## src/rtl/clint_timer_if.sv

```systemverilog
// Bus bundle for the CLINT-style timer: one request per cycle, read data registered.
interface clint_timer_if;
    logic        mem_valid;
    logic        mem_write;
    logic [3:0]  mem_wmask;
    logic [31:0] mem_wdata;
    logic [31:0] mem_addr;
    logic [31:0] mem_rdata;

    modport master (
        output mem_valid, mem_write, mem_wmask, mem_wdata, mem_addr,
        input  mem_rdata
    );

    modport slave (
        input  mem_valid, mem_write, mem_wmask, mem_wdata, mem_addr,
        output mem_rdata
    );
endinterface

```

## src/rtl/clint_timer.sv

```systemverilog
// Machine timer: 64-bit mtime advanced by a prescaler, 64-bit mtimecmp, level interrupt
// when mtime >= mtimecmp. Memory-mapped with byte-masked writes and one-cycle reads.
module clint_timer #(
    parameter logic [31:0] BASE  = 32'h4400_0000,
    parameter int unsigned DIV_W = 8
) (
    input  logic         clk,
    input  logic         rst,
    clint_timer_if.slave bus,
    output logic         irq_timer
);

    localparam logic [15:0] OffCtrl   = 16'h0000;
    localparam logic [15:0] OffCmpLo  = 16'h4000;
    localparam logic [15:0] OffCmpHi  = 16'h4004;
    localparam logic [15:0] OffTimeLo = 16'hbff8;
    localparam logic [15:0] OffTimeHi = 16'hbffc;

    logic [63:0]      mtime_q, mtime_d;
    logic [63:0]      mtimecmp_q, mtimecmp_d;
    logic [DIV_W-1:0] pc_q, pc_d;
    logic [DIV_W-1:0] div_q, div_d;
    logic             en_q, en_d;
    logic [31:0]      rdata_q, rdata_d;
    logic             irq_q, irq_d;

    logic        in_region, wr_en, rd_en;
    logic        ctrl_wr, tick;
    logic [31:0] ctrl_val, ctrl_new;
    logic [15:0] off;

    function automatic logic [31:0] merge(input logic [31:0] old, input logic [31:0] wd,
                                          input logic [3:0] mk);
        logic [31:0] res;
        res = old;
        for (int i = 0; i < 4; i++) begin
            if (mk[i]) res[8*i +: 8] = wd[8*i +: 8];
        end
        return res;
    endfunction

    always_comb begin
        ctrl_val             = '0;
        ctrl_val[0]          = en_q;
        ctrl_val[8 +: DIV_W] = div_q;
    end

    assign off       = bus.mem_addr[15:0];
    assign in_region = bus.mem_valid && (bus.mem_addr[31:16] == BASE[31:16]);
    assign wr_en     = in_region && bus.mem_write;
    assign rd_en     = in_region && !bus.mem_write;
    assign ctrl_wr   = wr_en && (off == OffCtrl);
    assign ctrl_new  = merge(ctrl_val, bus.mem_wdata, bus.mem_wmask);
    // A CTRL write restarts the prescale phase, so it can never tick in the same cycle.
    assign tick      = en_q && !ctrl_wr && (pc_q == div_q);

    always_comb begin
        en_d       = en_q;
        div_d      = div_q;
        pc_d       = pc_q;
        mtime_d    = mtime_q;
        mtimecmp_d = mtimecmp_q;
        rdata_d    = rdata_q;
        irq_d      = (mtime_q >= mtimecmp_q);

        if (ctrl_wr || !en_q) begin
            pc_d = '0;
        end else if (pc_q == div_q) begin
            pc_d = '0;
        end else begin
            pc_d = pc_q + 1'b1;
        end

        if (tick) mtime_d = mtime_q + 64'd1;

        if (wr_en) begin
            case (off)
                OffCtrl: begin
                    en_d  = ctrl_new[0];
                    div_d = ctrl_new[8 +: DIV_W];
                end
                OffCmpLo:  mtimecmp_d[31:0]  = merge(mtimecmp_q[31:0], bus.mem_wdata,
                                                     bus.mem_wmask);
                OffCmpHi:  mtimecmp_d[63:32] = merge(mtimecmp_q[63:32], bus.mem_wdata,
                                                     bus.mem_wmask);
                // Software writes to mtime override the tick for the whole 64-bit value.
                OffTimeLo: mtime_d = {mtime_q[63:32],
                                      merge(mtime_q[31:0], bus.mem_wdata, bus.mem_wmask)};
                OffTimeHi: mtime_d = {merge(mtime_q[63:32], bus.mem_wdata, bus.mem_wmask),
                                      mtime_q[31:0]};
                default: ;
            endcase
        end

        if (rd_en) begin
            case (off)
                OffCtrl:   rdata_d = ctrl_val;
                OffCmpLo:  rdata_d = mtimecmp_q[31:0];
                OffCmpHi:  rdata_d = mtimecmp_q[63:32];
                OffTimeLo: rdata_d = mtime_q[31:0];
                OffTimeHi: rdata_d = mtime_q[63:32];
                default:   rdata_d = 32'hFFFF_FFFF;
            endcase
        end
    end

    always_ff @(posedge clk or posedge rst) begin
        if (rst) begin
            mtime_q    <= '0;
            mtimecmp_q <= '1;
            pc_q       <= '0;
            div_q      <= '0;
            en_q       <= 1'b1;
            rdata_q    <= '0;
            irq_q      <= 1'b0;
        end else begin
            mtime_q    <= mtime_d;
            mtimecmp_q <= mtimecmp_d;
            pc_q       <= pc_d;
            div_q      <= div_d;
            en_q       <= en_d;
            rdata_q    <= rdata_d;
            irq_q      <= irq_d;
        end
    end

    assign bus.mem_rdata = rdata_q;
    assign irq_timer     = irq_q;

endmodule
```

## src/flat_wrapper.sv

```systemverilog
// flat-port wrapper written by rule: the top's interface ports become plain ports
module clint_timer_flat 
#(
    parameter logic [31:0] BASE  = 32'h4400_0000,
    parameter int unsigned DIV_W = 8
)
  (clk, rst, irq_timer, bus_mem_valid, bus_mem_write, bus_mem_wmask, bus_mem_wdata, bus_mem_addr, bus_mem_rdata);
  clint_timer_if bus_i ();
  input  logic clk;
  input  logic rst;
  output logic irq_timer;
  input wire logic [$bits(bus_i.mem_valid)-1:0] bus_mem_valid;
  input wire logic [$bits(bus_i.mem_write)-1:0] bus_mem_write;
  input wire logic [$bits(bus_i.mem_wmask)-1:0] bus_mem_wmask;
  input wire logic [$bits(bus_i.mem_wdata)-1:0] bus_mem_wdata;
  input wire logic [$bits(bus_i.mem_addr)-1:0] bus_mem_addr;
  output wire logic [$bits(bus_i.mem_rdata)-1:0] bus_mem_rdata;
  assign bus_i.mem_valid = bus_mem_valid;
  assign bus_i.mem_write = bus_mem_write;
  assign bus_i.mem_wmask = bus_mem_wmask;
  assign bus_i.mem_wdata = bus_mem_wdata;
  assign bus_i.mem_addr = bus_mem_addr;
  assign bus_mem_rdata = bus_i.mem_rdata;
  clint_timer #(.BASE(BASE), .DIV_W(DIV_W)) u_core (.clk(clk), .rst(rst), .bus(bus_i), .irq_timer(irq_timer));
endmodule
```

## config.mk

```make
export PLATFORM = asap7
export DESIGN_NAME = clint_timer_flat
export DESIGN_NICKNAME = d
export VERILOG_FILES = /design/src/rtl/clint_timer_if.sv /design/src/rtl/clint_timer.sv /design/src/flat_wrapper.sv
export SDC_FILE = /design/constraint.sdc
export NUM_CORES = 1
export LEC_CHECK = 0
export ABC_AREA = 1
export BUFFER_PORTS_ARGS = -buffer_cell BUFx4_ASAP7_75t_R
export CORE_ASPECT_RATIO = 1.1
export CORE_MARGIN = 1
export CORE_UTILIZATION = 35
export CORNER = BC
export DETAILED_ROUTE_END_ITERATION = 10
export PLACE_DENSITY_LB_ADDON = 0.12
export SYNTH_ARGS = -nofsm -noshare
export SYNTH_HDL_FRONTEND = slang
export SYNTH_SLANG_ARGS = --single-unit
```

## constraint.sdc

```tcl
# times in ps, capacitances in fF
create_clock -name clk -period 746 [get_ports clk]
set_clock_uncertainty 5 [all_clocks]
set_input_delay 111.9 -clock clk [delete_from_list [all_inputs] [get_ports clk]]
set_output_delay 111.9 -clock clk [all_outputs]
set_load 1 [all_outputs]
```

==> results.json, run 1 <==
{
  "hold_buffers": 0,
  "syn_to_final_growth_pct": 10.7,
  "cpMaxStageDelayCell": "NOR2x2",
  "multi_input_area_um2": 137,
  "postCtsSetupBuffers": 0,
  "p_total_mw": 0.731,
  "leakage_nw": 148,
  "finalSetupTns_ps": 0,
  "die_w_um": 26.1,
  "regArea_um2": 67.5,
  "crit_required_ps": 787,
  "fin_crit_sh_pct": 62.4,
  "first_global_vias": 14759,
  "r2r-end": "u_core.mtime_q[51]$_DFFE_PP0P_",
  "hp-class": "reg -> reg",
  "dp_cells": 2197,
  "num_antenna_cells": 0,
  "path_clk_slew_ps": 13,
  "cts_tree": "built",
  "final_common_cell": "NOR2x1",
  "fillers": 3237,
  "cp-start-kind": "primary input",
  "hold_viol": 0,
  "wl_per_cell_um": 2.85,
  "synth_warnings": 1,
  "reg2reg_depth": 9,
  "path_common_cell": "NOR2x2",
  "worstMarginPinSlew_ps": 312,
  "placeableCoreArea_um2": 629,
  "vias": 16668,
  "path_depth": 12,
  "cap_violations": 0,
  "cellPowerDensity_nw_per_um2": 2950,
  "crit_family": "simple AND/OR/NAND/NOR gates",
  "ys_seq_area_share_pct": 30.2,
  "final_cell_mix": "NOR2x1 (406), INVx1 (215), NAND2x1 (198)",
  "drt_iter0_drc": 236,
  "slew_viol_final": 0,
  "fin_ws_ps": 280,
  "status": "complete, no violations",
  "r2r_setup_slack_ps": 361,
  "worstHoldStart": "u_core.bus.mem_rdata[11]$_DFFE_PP0P_",
  "critical_path.max_fanout": 47,
  "finalNonFillerCells": 2229,
  "holdWs_ps": 35.8,
  "path_class": "in -> reg",
  "post-place-ws_ps": 249,
  "die_h_um": 28.5,
  "holdPathStages": 1,
  "nNetsFinal": 2094,
  "finalInstanceArea_um2": 248,
  "rows": 97,
  "cts_max_level": 4,
  "syn-mean-instance-area_um2": 0.123,
  "clock_path_buffers": 2,
  "setup_violations": 0,
  "holdPathEnd": "u_core.bus.mem_rdata[11]$_DFFE_PP0P_",
  "grt_pass1_wl_mm": 9.27,
  "wl_mm": 6.36,
  "drc": 0,
  "grt_max_degree": 70,
  "ir_drop_mv": 1.85,
  "ys_async_sr_fraction_pct": 100,
  "io_pins": 105,
  "critPathBufInv": 2,
  "max_slew_margin_pct": 2.61,
  "max_stage_delay_ps": 71,
  "placed_cell_area_um2": 239,
  "synth.distinct_cells": 42,
  "r2r-start": "u_core.pc_q[0]$_DFF_PP0_",
  "ys_seq_elements": 178,
  "root_buffer": "BUFx8",
  "syn_area_um2": 224,
  "port_buffers": 104,
  "dieArea_um2": 744,
  "post_cts_resized": 0,
  "gp_congestion": 0.594,
  "ant_nets": 0,
  "drt_pass1_iterations": 4,
  "overflow": 0,
  "synthFlopType": "DFFASRHQNx1",
  "drive_gt1_share_pct": 15.6,
  "min_period_ps": 466,
  "syn_inst": 1824,
  "grt_usage_pct": 10.3,
  "worstSetupEndpointType": "flip-flop",
  "clk_latency_ps": 66,
  "cts_made_buffers": 17,
  "rsz0062_at_grt": "false",
  "arrival_ps": 506,
  "worstPathCellList": "BUFx4 -> INVx1 -> NAND3x2 -> NOR2x2 -> NAND2x2 -> OAI21x1 -> NOR2x2 -> NAND2x2 -> NOR2x2 -> NAND2x1 -> NAND2x1 -> NOR2x1",
  "dpl.hpwl_mm": 4.90,
  "start_util_pct": 35.5,
  "fin_util_pct": 39.3,
  "clock_sinks": 178,
  "fmax_ghz": 2.15,
  "vias_per_cell": 7.48
}
synth_stat cells (all sizes together) (22+ instances only):
library cell | count | area share (%)
BUF | 109 | 4.1
NAND2 | 207 | 8.3
MAJ | 22 | 1.3
OA21 | 22 | 1.0
NOR2 | 413 | 16
INV | 221 | 4.4
OAI21 | 84 | 4.4
DFFASRHQN | 178 | 30
AOI21 | 107 | 5.6
OAI22 | 61 | 4.0
AO21 | 124 | 4.9
NAND3 | 33 | 2.6
AND2 | 42 | 1.6
XOR2 | 24 | 1.7
AND3 | 50 | 2.0
how the worst max path moves through the flow:
stage,slack [ps],endpoint,startpoint
final,280,u_core.mtime_q[51]$_DFFE_PP0P_,bus_mem_addr[2]
after global routing,273,u_core.mtime_q[45]$_DFFE_PP0P_,bus_mem_addr[2]
after CTS,314,u_core.mtime_q[32]$_DFFE_PP0P_,bus_mem_addr[2]
after detailed placement,249,u_core.mtime_q[16]$_DFFE_PP0P_,bus_mem_addr[2]
after global placement,260,u_core.mtime_q[32]$_DFFE_PP0P_,bus_mem_addr[2]
after floorplan,94,u_core.en_q$_DFFE_PP1P_,rst
metal layers:
metal | wire (µm) | GRT usage [%] | vias to the layer above
M7 | 0 | 0 | -
M5 | 82 | 1.63 | 0
M3 | 3260 | 21.6 | 775
M2 | 2550 | 24.4 | 9707
M4 | 470 | 2.62 | 70
M1 | - | - | 6116
M6 | 0 | 0 | 0
worst register-to-register path: cells and delay by family, from the launching register on:
kind	cells	stage delay [ps]
flip-flops	1	53
XOR/XNOR	1	30
AND/OR/NAND/NOR	8	281
report_power, final:
group | leakage (nW) | switching, mW | internal, mW
Clock | 6.74 | 0.189 | 0.223
Combinational | 120 | 0.0343 | 0.0151
Sequential | 21.3 | 0.00000949 | 0.269
Total | 148 | 0.223 | 0.508
area by class of cell:
type                            instances  share of cell area, %
Multi-Input combinational cell       1315                   55.4
Sequential cell                       178                   27.3
Timing Repair Buffer                  111                   4.56
Inverter                              221                   3.96
Tie cell                              178                   3.14
Tap cell                              194                   2.28
Clock buffer                           17                   2.14
Clock inverter                         15                   1.28
kinds of logic after synthesis:
group	share of synthesized area, %
other	0.0196
adder cells (fa/ha/maj)	1.29
AND/OR/NAND/NOR	33.4
AO/OA/AOI/OAI	23.4
buffers and inverters	8.47
flip-flops	30.2
XOR/XNOR	3.16
state kept, by name, summed over array words and instances (netlist names):
register              cells
u_core.mtime_q           64
u_core.mtimecmp_q        64
u_core.bus.mem_rdata     32
u_core.div_q              8
u_core.pc_q               8
u_core.en_q               1
u_core.irq_timer          1
No activity file was read; power rests on OpenSTA's default activity.
==> inputs of run 2 (changes only) <==
- ABC_AREA: 1 -> 0
- clock period: 746 -> 390 ps (I/O delays scaled with it)
==> results.json, run 2 <==
{
  "cts_made_buffers": 17,
  "drc": 0,
  "finalSetupTns_ps": 0,
  "worstSetupEndpointType": "flip-flop",
  "hold_viol": 0,
  "p_total_mw": 1.39,
  "grt_usage_pct": 10.3,
  "syn_to_final_growth_pct": 16.2,
  "arrival_ps": 381,
  "dieArea_um2": 601,
  "ant_nets": 0,
  "crit_required_ps": 430,
  "cellPowerDensity_nw_per_um2": 6760,
  "wl_per_cell_um": 3.01,
  "cp-start-kind": "flip-flop",
  "min_period_ps": 342,
  "max_slew_margin_pct": 59.1,
  "drive_gt1_share_pct": 34.4,
  "worstMarginPinSlew_ps": 131,
  "ys_seq_elements": 178,
  "leakage_nw": 130,
  "clock_path_buffers": 2,
  "placeableCoreArea_um2": 504,
  "drt_iter0_drc": 339,
  "m3_length_mm": 2.56,
  "ys_seq_area_share_pct": 38.0,
  "placed_cell_area_um2": 198,
  "grt_pass1_wl_mm": 7.57,
  "ir_drop_mv": 4.26,
  "first_global_vias": 12403,
  "sw_frac_of_total_pct": 28.9,
  "num_antenna_cells": 0,
  "cts_tree": "built",
  "io_pins": 105,
  "wl_mm": 5.20,
  "finalNonFillerCells": 1728,
  "vias_per_cell": 8.25,
  "syn_area_um2": 177,
  "dpl.hpwl_mm": 3.81,
  "yosys.area.top_type_share_pct": 38.0,
  "path_class": "reg -> reg",
  "power.switching_mw": 0.403,
  "syn-mean-instance-area_um2": 0.138,
  "port_buffers": 104,
  "status": "complete, no violations",
  "ys_async_sr_fraction_pct": 100,
  "critical_path.max_fanout": 10,
  "slew_viol_final": 0,
  "gp_congestion": 0.586,
  "synthFlopType": "DFFASRHQNx1",
  "synth_commonest_cells": "DFFASRHQNx1 (178), INVx1 (132), NAND2x1 (111)",
  "drt-m2-wl_mm": 2.13,
  "clk_latency_ps": 69,
  "synth_warnings": 1,
  "final_cell_mix": "DFFASRHQNx1 (178), TIEHIx1 (178), INVx1 (131)",
  "dp_cells": 1695,
  "fin_util_pct": 41.0,
  "setup_violations": 0,
  "intPower_mw": 0.992,
  "synthTopCellsByArea": "DFFASRHQNx1 (38%), OA21x2 (5.6%), NAND2x1 (5.5%)",
  "synth_most_common_cell": "DFFASRHQNx1",
  "fmax_ghz": 2.92,
  "cap_violations": 0,
  "rsz0062_at_grt": "false",
  "die_w_um": 23.5,
  "nNetsFinal": 1613,
  "synth.distinct_cells": 39,
  "die_h_um": 25.6,
  "drt_pass1_iterations": 4,
  "fin_crit_sh_pct": 87.7,
  "yosysTopAreaCell": "DFFASRHQNx1",
  "overflow": 0,
  "cts_max_level": 4,
  "postCtsSetupBuffers": 0,
  "path_clk_slew_ps": 13,
  "syn_inst": 1289,
  "vias": 14253,
  "start_util_pct": 35.2,
  "grt_max_degree": 46,
  "finalInstanceArea_um2": 206,
  "pwr-share-clk_pct": 57.1,
  "hp-class": "in -> reg",
  "root_buffer": "BUFx8",
  "clock_sinks": 178,
  "dr_wl_m4_um": 386,
  "p_comb_share_pct": 6.7,
  "pwr-share-seq_pct": 36.2,
  "fillers": 2557,
  "rows": 87
}
==> run 2: changes by cell type in the layout (fill, tap and decap cells not counted), sizes merged, moves of 37 or more <==
cell   previous run  this run
OR3               5        66
OA21             22        98
OA211             1        38
INV             229       140
OAI21            84        20
NAND2           207       111
OR4               7        46
AO21            124        63
NOR2            413        35
OAI22            61         9
AOI21           107        34
==> run 2: per-stage QoR <==
step | hold slack, ps | worst slack [ps]
floorplan | 32.3 | 55.7
global placement | 33.4 | 54.2
detailed placement | 33.7 | 51.8
CTS | 5.01 | 50.3
global route | 5.41 | 38.6
finish | 8.32 | 48.1
==> run 2: kinds of logic (layout without fill, tap and decap cells) <==
family | count (synthesis) | in the layout | synth area share, %
and+or+nand+nor | 445 | 445 | 23.4
AOI/OAI and AO/OA | 400 | 400 | 27.5
buffers and inverters | 216 | 304 | 6.81
DFF | 178 | 178 | 38.0
xor gates and xnor gates | 37 | 37 | 3.34
adders and majority gates | 12 | 12 | 0.887
other | 1 | 178 | 0.0246
==> run 2: cell type report <==
type | count | area [µm²] | area share, %
clock buffers | 19 | 5.77 | 2.80
clock inverters | 13 | 2.41 | 1.17
inverters | 132 | 5.82 | 2.82
multi-input cells | 894 | 97.9 | 47.4
flip-flops and latches | 178 | 67.5 | 32.7
well taps | 174 | 5.07 | 2.46
tie cells | 178 | 7.79 | 3.77
repair buffers | 140 | 14.1 | 6.83
==> run 2: power groups by stage <==
stage / clock network, mW / registers (mW) / logic [mW]
6_report: 0.796 / 0.505 / 0.0930
5_1_grt: 0.826 / 0.505 / 0.0985
4_1_cts: 0.804 / 0.506 / 0.0928
3_5_place_dp: 0 / 0.517 / 0.0926
3_3_place_gp: 0 / 0.517 / 0.0925
2_1_floorplan: 0 / 0.520 / 0.0435
==> run 2: per-layer routing <==
| metal | vias to the layer above | global-route usage, % | part of all wire [%] |
|---|---|---|---|
| M7 | - | 0 | 0 |
| M6 | 0 | 0 | 0 |
| M5 | 0 | 2.32 | 2.3 |
| M4 | 85 | 2.17 | 7.4 |
| M3 | 784 | 20.9 | 49 |
| M2 | 8377 | 24.7 | 41 |
| M1 | 5007 | - | - |
==> run 2: worst paths after layout <==
check	cells past startpoint	slack (ps)	startpoint	endpoint
worst max-delay path	7	48	u_core.mtime_q[14]$_DFFE_PP0P_	u_core.mtime_q[57]$_DFFE_PP0P_
worst max register to register	7	48	u_core.mtime_q[14]$_DFFE_PP0P_	u_core.mtime_q[57]$_DFFE_PP0P_
worst min register to register	1	34	u_core.bus.mem_rdata[5]$_DFFE_PP0P_	u_core.bus.mem_rdata[5]$_DFFE_PP0P_
max in group asynchronous	4	235	rst	u_core.mtimecmp_q[53]$_DFFE_PP1P_
worst min-delay path	2	8	bus_mem_wdata[12]	u_core.div_q[4]$_DFFE_PP0P_
min in group asynchronous	3	14	rst	u_core.bus.mem_rdata[2]$_DFFE_PP0P_
==> run 2: worst max-delay path, stage by stage, from the launching register on <==
cell	delay (ps)
DFFASRHQNx1	55
OR5x1	45
OR5x1	39
OR4x1	42
OR4x1	58
OR3x1	31
XOR2x2	25
AO21x1	13
==> run 2: repair_timing <==
action / in CTS / in global routing
hold buffers: 0 / 1
endpoints found under the hold margin: 0 / 1
setup endpoints to repair: 0 / 0
gates resized for setup: 0 / 0
==> inputs of run 3 (changes only) <==
- CELL_PAD_IN_SITES_DETAIL_PLACEMENT: not set -> 0
- CELL_PAD_IN_SITES_GLOBAL_PLACEMENT: not set -> 1
==> results.json, run 3 (synthesis gave the netlist of run 2 again) <==
{
  "dpl.hpwl_mm": 3.92,
  "grt_pass1_wl_mm": 7.65,
  "grt_usage_pct": 10.5,
  "dp_cells": 1694,
  "dieArea_um2": 601,
  "min_period_ps": 343,
  "overflow": 0,
  "nNetsFinal": 1611,
  "grt_max_degree": 53,
  "post_cts_resized": 0,
  "finalInstanceArea_um2": 205,
  "path_clk_slew_ps": 10,
  "ir_drop_mv": 5.29,
  "fin_crit_sh_pct": 87.9,
  "fin_util_pct": 40.7,
  "max_stage_delay_ps": 59,
  "cts_made_buffers": 17,
  "worstMarginPinSlew_ps": 138,
  "rows": 87,
  "finalSetupTns_ps": 0,
  "clock_path_buffers": 2,
  "fmax_ghz": 2.92,
  "gp_congestion": 0.577,
  "drive_gt1_share_pct": 34.1,
  "postCtsSetupBuffers": 0,
  "leakage_nw": 130,
  "hp-class": "in -> async",
  "finalNonFillerCells": 1722,
  "status": "complete, no violations",
  "clk_latency_ps": 68,
  "cellPowerDensity_nw_per_um2": 6710,
  "critical_path.max_fanout": 7,
  "crit_required_ps": 429,
  "drc": 0,
  "vias": 14164,
  "fillers": 2606,
  "worstSetupEndpointType": "flip-flop",
  "drt_iter0_drc": 386,
  "placed_cell_area_um2": 198,
  "arrival_ps": 382,
  "cts_tree": "built",
  "root_buffer": "BUFx8",
  "wl_per_cell_um": 3.05,
  "hold_viol": 0,
  "rsz0062_at_grt": "false",
  "wl_mm": 5.26,
  "num_antenna_cells": 0,
  "worstPathCellList": "OR5x1 -> OR5x1 -> OR4x1 -> OR4x1 -> BUFx3 -> NOR2x1 -> AO32x1 -> AO21x1",
  "path_class": "reg -> reg",
  "die_w_um": 23.5,
  "cap_violations": 0,
  "clock_sinks": 178,
  "hold_buffers": 0,
  "placeableCoreArea_um2": 504,
  "first_global_vias": 12333,
  "syn_to_final_growth_pct": 15.5,
  "cp-start-kind": "flip-flop",
  "port_buffers": 104,
  "p_total_mw": 1.38,
  "ant_nets": 0,
  "final_cell_mix": "DFFASRHQNx1 (178), TIEHIx1 (178), INVx1 (131)",
  "reg2reg_depth": 8,
  "vias_per_cell": 8.23,
  "io_pins": 105,
  "start_util_pct": 35.2,
  "drt_pass1_iterations": 6,
  "cpMaxStageDelayCell": "DFFASRHQNx1",
  "slew_viol_final": 0,
  "max_slew_margin_pct": 56.9,
  "setup_violations": 0,
  "cts_max_level": 4,
  "die_h_um": 25.6
}
## run 3: changes by cell type in the layout (fill, tap and decap cells not counted), moves of 2 or more
cell,previous run,this run
INVx5,5,0
CKINVDCx5p33,4,0
BUFx8,1,4
BUFx3,29,27
INVx3,0,2
INVx4,4,2
## run 3: worst paths after layout
kind	slack, ps	from	end
max in group asynchronous	243	rst	u_core.mtimecmp_q[52]$_DFFE_PP1P_
worst min register to register	34	u_core.bus.mem_rdata[31]$_DFFE_PP0P_	u_core.bus.mem_rdata[31]$_DFFE_PP0P_
worst max register to register	47	u_core.mtime_q[31]$_DFFE_PP0P_	u_core.mtime_q[48]$_DFFE_PP0P_
worst max-delay path	47	u_core.mtime_q[31]$_DFFE_PP0P_	u_core.mtime_q[48]$_DFFE_PP0P_
min in group clk	10	bus_mem_wdata[14]	u_core.mtimecmp_q[14]$_DFFE_PP1P_
worst min-delay path	5	rst	u_core.bus.mem_rdata[10]$_DFFE_PP0P_
## run 3: cell type report
type	count	area (µm²)	share of cell area, %
inverter	132	5.82	2.84
clock buffer	25	6.68	3.26
clock inverter	3	0.233	0.114
timing repair buffer	138	14.0	6.83
sequential	178	67.5	32.9
tap	174	5.07	2.48
multi-input combinational	894	97.9	47.8
tie	178	7.79	3.80
## run 3: per-stage QoR
step                      worst slack [ps]  hold WS, ps
after floorplan                       55.7         32.3
after global placement                41.7         33.5
after detailed placement              39.3         33.9
final                                 47.4         4.77
after global routing                  42.2         1.50
after CTS                             51.0         3.16
## run 3: layer usage
metal  GRT usage, %  wire (µm)
M2             25.7       2240
M3             20.7       2530
M4             2.91        407
M5             2.11         83
M6                0          0
M7                0          0
## run 3: worst max-delay path: cells and delay by family, from the launching register on
kind	cells	cell delay, ps
AO/OA/AOI/OAI	2	31
flip-flops	1	59
AND/OR/NAND/NOR	5	203
buffers and inverters	1	26
## run 3: where the power goes
part	internal (mW)	total (mW)	switching [mW]	leakage, nW
sequential	0.506	0.506	0.00000000826	21.1
clock	0.489	0.777	0.288	6.76
combinational	0.0304	0.0921	0.0616	102
total	1.03	1.38	0.349	130
